<file path="config.mk">
export PLATFORM = ihp-sg13g2
export DESIGN_NAME = umi_gpio_initiator
export DESIGN_NICKNAME = d
export VERILOG_FILES = /design/src/rtl/umi_gpio_initiator.sv
export SDC_FILE = /design/constraint.sdc
export NUM_CORES = 1
export LEC_CHECK = 0
export ABC_CLOCK_PERIOD_IN_PS = 1600
export BUFFER_PORTS_ARGS = -buffer_cell sg13g2_buf_2
export CORE_UTILIZATION = 42
export DETAILED_ROUTE_END_ITERATION = 8
export HOLD_SLACK_MARGIN = 0.05
export PLACE_DENSITY = 0.83
export SLEW_MARGIN = 10
export SYNTH_ARGS = -nofsm -noshare
export SYNTH_HDL_FRONTEND = slang
export SYNTH_SLANG_ARGS = --single-unit
export TNS_END_PERCENT = 50
</file>
<file path="constraint.sdc">
create_clock -name clk -period 1.6 [get_ports clk]
set_input_delay 0.08 -clock clk [delete_from_list [all_inputs] [get_ports clk]]
set_output_delay 0.08 -clock clk [all_outputs]
set_load 0.005 [all_outputs]
</file>
<file path="src/rtl/umi_gpio_initiator.sv">
// umi_gpio_initiator
//   UMI initiator for a remote umi_gpio responder over a 256-bit UMI link.
//   The local drive vector is mirrored to the remote GPIO output register with
//   posted writes whenever it changes. The remote GPIO input register is polled
//   with periodic read requests, and the returned value is presented locally.
//
// Ports
//   clk            : clock
//   nreset         : synchronous, active-high reset
//   drive_in       : value to mirror onto the remote gpio_out
//   poll_en        : enables periodic reads
//   sense_out      : last read data returned by the remote
//   sense_valid    : one-cycle pulse when sense_out updates
//   busy           : write pending, read outstanding or request valid
//   unexpected     : one-cycle pulse on an inbound packet that was not awaited
//   umi_out_*      : request channel (valid/ready/packet)
//   umi_in_*       : response channel (valid/ready/packet)
//   timeout_err    : sticky read-timeout flag (only with the macro below)
//
// Build option
//   UMI_GPIO_INITIATOR_TIMEOUT_EN : adds parameter TIMEOUT and output
//   timeout_err. A read with no response within TIMEOUT cycles is abandoned.

module umi_gpio_initiator #(
   parameter int          UW          = 256,
   parameter int          WWIDTH      = 32,
   parameter int          RWIDTH      = 32,
   parameter logic [63:0] DST_ADDR    = 64'h0,
   parameter logic [63:0] SRC_ADDR    = 64'h0,
   parameter int          POLL_CYCLES = 1024
`ifdef UMI_GPIO_INITIATOR_TIMEOUT_EN
   ,
   parameter int          TIMEOUT     = 4096
`endif
) (
   input  logic              clk,
   input  logic              nreset,
   input  logic [WWIDTH-1:0] drive_in,
   input  logic              poll_en,
   output logic [RWIDTH-1:0] sense_out,
   output logic              sense_valid,
   output logic              busy,
   output logic              unexpected,
   output logic              umi_out_valid,
   output logic [UW-1:0]     umi_out_packet,
   input  logic              umi_out_ready,
   input  logic              umi_in_valid,
   input  logic [UW-1:0]     umi_in_packet,
   output logic              umi_in_ready
`ifdef UMI_GPIO_INITIATOR_TIMEOUT_EN
   ,
   output logic              timeout_err
`endif
);

   localparam logic [7:0] OP_WRITE_POSTED = 8'h01;
   localparam logic [7:0] OP_READ_REQ     = 8'h08;
   localparam logic [7:0] OP_READ_RESP    = 8'h09;

   // size field is log2 of the byte count, rounded up
   localparam logic [3:0] WSIZE = 4'($clog2((WWIDTH + 7) / 8));
   localparam logic [3:0] RSIZE = 4'($clog2((RWIDTH + 7) / 8));

   localparam int PCW = (POLL_CYCLES > 2) ? $clog2(POLL_CYCLES) : 1;

   typedef enum logic [1:0] {
      IDLE      = 2'd0,
      SEND_WR   = 2'd1,
      SEND_RD   = 2'd2,
      WAIT_RESP = 2'd3
   } state_t;

   state_t           state;
   state_t           state_nxt;
   logic [WWIDTH-1:0] shadow;
   logic             write_pending;
   logic             wp_nxt;
   logic             read_pending;
   logic [PCW-1:0]   poll_cnt;
   logic             out_hs;
   logic             in_acc;
   logic             resp_ok;
   logic             start_wr;
   logic             start_rd;
   logic             rd_outstanding;
   logic             tmo;
   logic             unused_in_bits;

   // Assemble a request packet addressed to the remote GPIO block
   function automatic logic [UW-1:0] make_pkt(input logic [7:0]  opcode,
                                              input logic [3:0]  size,
                                              input logic [95:0] data);
      logic [UW-1:0] pkt;
      pkt          = '0;
      pkt[7:0]     = opcode;
      pkt[11:8]    = size;
      pkt[95:32]   = DST_ADDR;
      pkt[159:96]  = SRC_ADDR;
      pkt[255:160] = data;
      return pkt;
   endfunction

   assign out_hs   = umi_out_valid & umi_out_ready;
   assign in_acc   = umi_in_valid & umi_in_ready;
   assign resp_ok  = in_acc && (state == WAIT_RESP) &&
                     (umi_in_packet[7:0] == OP_READ_RESP) &&
                     (umi_in_packet[95:32] == SRC_ADDR);
   assign start_wr = (state == IDLE) && write_pending;
   assign start_rd = (state == IDLE) && !write_pending && read_pending;
   // the poll period restarts only once the previous read has fully retired
   assign rd_outstanding = read_pending || (state == SEND_RD) || (state == WAIT_RESP);
   // forming a write consumes the pending change; a later mismatch re-arms it
   assign wp_nxt = start_wr ? 1'b0 :
                   ((drive_in != shadow) ? 1'b1 : write_pending);

   // size field and source address of responses are not needed
   assign unused_in_bits = ^{umi_in_packet[31:8], umi_in_packet[UW-1:96]};

`ifdef UMI_GPIO_INITIATOR_TIMEOUT_EN
   localparam int TW = (TIMEOUT > 2) ? $clog2(TIMEOUT) : 1;
   logic [TW-1:0] tmo_cnt;

   assign tmo = (state == WAIT_RESP) && (tmo_cnt == TW'(TIMEOUT - 1)) && !resp_ok;

   // Response timeout counter and sticky error flag
   always_ff @(posedge clk) begin
      if (nreset) begin
         tmo_cnt     <= '0;
         timeout_err <= 1'b0;
      end else begin
         if ((state == WAIT_RESP) && !resp_ok && !tmo) begin
            tmo_cnt <= tmo_cnt + TW'(1);
         end else begin
            tmo_cnt <= '0;
         end
         if (tmo) begin
            timeout_err <= 1'b1;
         end
      end
   end
`else
   assign tmo = 1'b0;
`endif

   // Next-state decode; writes win over reads
   always_comb begin
      state_nxt = state;
      case (state)
         IDLE: begin
            if (write_pending) begin
               state_nxt = SEND_WR;
            end else if (read_pending) begin
               state_nxt = SEND_RD;
            end else begin
               state_nxt = IDLE;
            end
         end
         SEND_WR: begin
            if (out_hs) begin
               state_nxt = IDLE;
            end else begin
               state_nxt = SEND_WR;
            end
         end
         SEND_RD: begin
            if (out_hs) begin
               state_nxt = WAIT_RESP;
            end else begin
               state_nxt = SEND_RD;
            end
         end
         WAIT_RESP: begin
            if (resp_ok || tmo) begin
               state_nxt = IDLE;
            end else begin
               state_nxt = WAIT_RESP;
            end
         end
         default: state_nxt = IDLE;
      endcase
   end

   // Request FSM, poll timer, response capture and registered outputs
   always_ff @(posedge clk) begin
      if (nreset) begin
         state          <= IDLE;
         shadow         <= '0;
         write_pending  <= 1'b1;
         read_pending   <= 1'b0;
         poll_cnt       <= '0;
         busy           <= 1'b0;
         sense_out      <= '0;
         sense_valid    <= 1'b0;
         unexpected     <= 1'b0;
         umi_out_valid  <= 1'b0;
         umi_out_packet <= '0;
         umi_in_ready   <= 1'b0;
      end else begin
         state         <= state_nxt;
         write_pending <= wp_nxt;
         busy          <= wp_nxt | (state_nxt != IDLE);
         umi_in_ready  <= 1'b1;

         // valid only rises from IDLE, so packet is never rewritten mid-offer
         if (start_wr) begin
            shadow         <= drive_in;
            umi_out_packet <= make_pkt(OP_WRITE_POSTED, WSIZE, 96'(drive_in));
            umi_out_valid  <= 1'b1;
         end else if (start_rd) begin
            umi_out_packet <= make_pkt(OP_READ_REQ, RSIZE, 96'd0);
            umi_out_valid  <= 1'b1;
         end else if (out_hs) begin
            umi_out_valid  <= 1'b0;
         end

         if (!poll_en) begin
            poll_cnt     <= '0;
            read_pending <= 1'b0;
         end else if (start_rd) begin
            read_pending <= 1'b0;
         end else if (!rd_outstanding) begin
            if (poll_cnt == PCW'(POLL_CYCLES - 1)) begin
               poll_cnt     <= '0;
               read_pending <= 1'b1;
            end else begin
               poll_cnt     <= poll_cnt + PCW'(1);
            end
         end

         sense_valid <= resp_ok;
         if (resp_ok) begin
            sense_out <= umi_in_packet[160 +: RWIDTH];
         end
         unexpected <= in_acc & ~resp_ok;
      end
   end

endmodule

</file>
Word-level counts from Yosys, hierarchy flattened --
Cells that the tools add are included.
Storage, ports and cells: register bits after elaboration 118, bits of input ports 293
Cells by class: add/sub/neg operators 1, equality and inequality tests 6, muxes and demuxes 15, bitwise operators 8, reduce and logical (&&, ||, !) cells 19
Operators with widths (number):
- $mux 192 | 2
- $logic_not 64->1 | 1
- $ne 32x32->1 | 1
- $add 10x1->10 const B | 1
- $eq 10x10->1 const B | 1
- $mux 10 | 1
- $eq 8x4->1 const B | 1
- $mux 1 | 8
- $pmux 2 s4 | 1
- $logic_and 1x1->1 | 6
- $mux 2 | 3
- $eq 2x2->1 const B | 2
- $not 1->1 | 4
- $reduce_and 2->1 | 2
- $reduce_bool 2->1 | 2
- $reduce_or 2->1 | 2
- $and 1x1->1 | 3
- $reduce_bool 3->1 | 1
- $reduce_or 3->1 | 1
- $eq 2x1->1 const B | 1
- $logic_not 2->1 | 1
- $logic_or 1x1->1 | 2
- $logic_not 1->1 | 1
- $or 1x1->1 | 1

Logic depth before layout (Yosys ltp) --
word-level depth 8, depth in mapped cells 9, depth with buffers taken out 5

Worst setup path before layout --
No wires, ideal clock.
path kind reg-to-reg, start register state[0], end register sense_out[11], library setup time 0.121 ns, arrival 1.060 ns, path slack 0.418 ns, cell stages (with the launch flop) 10, cell sequence dfrbpq_1 > buf_4 > nand2_1 > or4_1 > nor3_1 > buf_4 > a21o_2 > buf_8 > buf_8 > o21ai_1
Between the ends: cells in the longest elaborated chain, start to end 4
Ends and longest elaborated chain:
- start, declared | line 73 | state_t state;
- start signal, assigned | line 199 | state <= state_nxt;
- $eq 2x2->1 | line 105 | assign resp_ok = in_acc && (state == WAIT_RESP) &&
- $logic_and 1x1->1 (2 in a row) | line 105
- $logic_and 1x1->1 | line 106 | (umi_in_packet[7:0] == OP_READ_RESP) &&
- end signal, assigned | line 232 | sense_out <= umi_in_packet[160 +: RWIDTH];
- end, declared | line 40 | output logic [RWIDTH-1:0] sense_out,
No other way between the ends. A chain may end at the register's enable or synchronous reset.

Final worst setup path --
start register umi_in_ready, end register sense_out[31]
Between the ends: cells in the longest elaborated chain, start to end 4
Ends and longest elaborated chain:
- start, declared | line 49 | output logic umi_in_ready
- start signal, assigned | line 197 | umi_in_ready <= 1'b0;
- start signal, assigned | line 202 | umi_in_ready <= 1'b1;
- $and 1x1->1 | line 104 | assign in_acc = umi_in_valid & umi_in_ready;
- $logic_and 1x1->1 (2 in a row) | line 105
- $logic_and 1x1->1 | line 106
No other way between the ends.

==> impl_metrics.csv <==
group,metric,value,unit
outcome,status,"finished, violations left",
outcome,violations,"max-fanout violations",
sta,slew_violations,0,
floorplan,fp.dieArea,40700,sq um
clocking,clock-root-buffer,"buf_8",
grt,grt_pass1_wl,51.6,mm
grt,grt_pass1_vias,6086,
sta,setup-violations-final,0,
routing,routedWlPerCell,28.7,um
yosys,synth_cell_types,32,
sta,tns,0,ns
power,ir_drop,9.88,mV
routing,metal4WireLength,1.80,mm
power,p_leak,763,nW
sta,fmax,650,MHz
worst_hold_path,hp-class,"primary input to flop",
grt,grt.total_usage,11.5,%
routing,wirelength,36.0,mm
layout,area_delta_synth_final,46.3,%
sta,hold_viol,0,
yosys,postSynthCellCount,788,
clocking,insertion_delay,0.38,ns
grt,overflow,0,
critical_path,startpoint_type,"flop",
routing,drt-initial-drc-count,405,
yosys,yosysTopAreaCell,"dfrbpq_1",
routing,route.metal3.wl,14.5,mm
yosys,synth.top_cell.area_share,49.5,%
floorplan,die_h,202,um
clocking,path_clk_slew,0.03,ns
layout,fin_nets,1543,
floorplan,chipWidth,202,um
placement,post-place-ws,0.154,ns
power,power.density,537,nW/um^2
job,drv_cap,0,
layout,drive_gt1_share,22.1,%
sta,worstMarginPinSlew,0.275,ns
layout,fill_cells,1255,
critical_path,crit_type,"flop to flop",
layout,n_antenna_cell,0,
yosys,synth_seq_area_share,49.5,%
yosys,synth_seq_cells,118,
clocking,cts_sinks,118,
sta,setup_ws,0.0625,ns
yosys,syn-cell-area,11700,sq um
clocking,htree_levels,5,
yosys,synth_top_cells_by_area,"dfrbpq_1, buf_1, nand2_1, xor2_1, nand4_1",
critical_path,required,1.79,ns
routing,drtAntennaViolNets,0,
routing,avgViaCountPerCell,4.83,
routing,route.detailed.drc,0,
routing,routed-via-count,6071,
clocking,cts_tree,"built",
grt,grt_max_degree,17,
sta,fin_crit_sh,96.1,%
critical_path,cp-end-kind,"flop",
floorplan,num_rows,43,
critical_path,cp.arrival,1.73,ns
clocking,clock_path_buffers,3,
sta,drv_fanout,1,
placement,gp_congestion,0.657,
sta,finalClockSkew,0.0183,ns
floorplan,taps,0,
yosys,postSynthAreaPerCell,14.8,sq um
critical_path,critical_path.max_fanout,8,
clocking,cts_setup_buffers,0,
placement,numPortBuffers,212,
sta,relSlewSlack,89.0,%
floorplan,initial_utilization,43.3,%
placement,hpwlAfterDp,26.1,mm
clocking,cts_buffers,49,
sta,rsz0062_at_grt,"no",
yosys,synth_flop_cell,"dfrbpq_1",
grt,antenna_found_initial,0,
layout,postLayoutCoreUtil,63.3,%
yosys,ys.warnings.count,1,
floorplan,core-area,27000,sq um
sta,fin_crit,1.54,ns
routing,firstDrtPassIters,5,
routing,wl_metal2,19.8,mm
floorplan,pin_count,586,
-- worst max-delay path, cell delays in order, from the launching register on --
cell and delay [ns]:
dfrbpq_1 0.20, nand2_1 0.09, or4_1 0.18, nor4_2 0.22, buf_2 0.22, buf_2 0.15
nand4_1 0.15, o21ai_1 0.14
-- through the flow --
step / total power [mW] / cell area [sq um] / cells / hold slack, ns
CTS: 9.13 / 17100 / 1258 / 0.0887
detailed placement: 4.86 / 14400 / 1130 / 0.251
global placement: 4.83 / 14400 / 1130 / 0.246
floorplan: 4.68 / 14100 / 1125 / 0.176
finish: 9.17 / 17100 / 1258 / 0.0918
global route: 9.46 / 17100 / 1258 / 0.0692
-- power breakdown --
| part | internal (mW) | switching [mW] |
|---|---|---|
| Sequential | 4.18 | 0.0588 |
| Combinational | 0.335 | 0.421 |
| Clock | 2.98 | 1.20 |
| Total | 7.49 | 1.68 |
-- cell type report --
class / count / area [sq um] / area share, %
tie cells: 339 / 2460 / 14.4
flip-flops and latches: 118 / 5780 / 33.8
repair buffers: 336 / 3530 / 20.7
clock inverters: 10 / 54.4 / 0.319
clock buffers: 49 / 1500 / 8.80
inverters: 70 / 381 / 2.23
multi-input cells: 336 / 3370 / 19.7
-- per-layer routing --
layer   share of wire (%)  GRT usage, %
Metal5              0.061             0
Metal4                5.0         0.606
Metal3                 40          15.9
Metal2                 55          31.5
-- Yosys cell counts (2+ instances only) --
master / number
buf_1: 236
dfrbpq_1: 118
nand2_1: 74
inv_1: 70
nand4_1: 40
a21oi_1: 39
o21ai_1: 38
xor2_1: 34
a22oi_1: 33
nor4_1: 22
nor2_1: 16
buf_2: 11
buf_4: 10
xnor2_1: 8
and2_1: 6
nor3_1: 5
or4_1: 4
a21o_1: 3
buf_16: 3
nand3_1: 3
buf_8: 2
nor2b_1: 2
nor4_2: 2
-- sequential cells by signal (all words and copies together), names as in the netlist, 2 cells and up --
signal / count
poll_cnt: 10
sense_out: 32
shadow: 32
state: 2
umi_out_packet: 35
-- layout by cell type, fill, tap and decap left out --
cell           synthesis  layout
a21o_1                 3       3
nor3_1                 5       4
a21o_2                 1       1
a22oi_1               33      33
nor4_2                 2       2
or4_1                  4       4
or2_1                  1       1
nand2b_2               1       1
nand3_1                3       3
dfrbpq_1             118     118
nor2_2                 1       1
a21oi_1               39      39
nand2b_1               1       1
buf_4                 10       1
nand4_1               40      40
nor3_2                 0       1
and2_1                 6       6
inv_1                 70      80
tielo                  1     221
dlygate4sd3_1          0      69
buf_8                  2      37
nor2_1                16      16
nand2_1               74      74
buf_2                 11     218
or3_1                  1       1
o21ai_1               38      38
buf_1                236      44
xor2_1                34      34
xnor2_1                8       8
tiehi                  1     118
and3_1                 1       1
nor4_1                22      22
nor2b_1                2       2
buf_16                 3      16
-- final timing paths --
kind	slack [ns]	startpoint	cells after the start	endpoint
min reg2reg	0.28	umi_out_packet[3]	2	umi_out_packet[3]
max	0.06	umi_in_ready	7	sense_out[31]
max reg2reg	0.06	umi_in_ready	7	sense_out[31]
min	0.09	umi_in_packet[0]	5	sense_valid
-- cell families after synthesis --
kind of cell	share of synthesized area, %
compound gates	9.50
xor+xnor	5.22
buf+inv	21.6
flops	49.5
other cells	0.124
simple gates	14.1
-- repair_timing --
action | 4_1_cts | 5_1_grt
setup endpoints to repair | 0 | 1
hold buffers | 69 | 0
resized for setup | 0 | 1
endpoints found under the hold margin | 102 | 0
No activity file was read; power rests on OpenSTA's default activity.
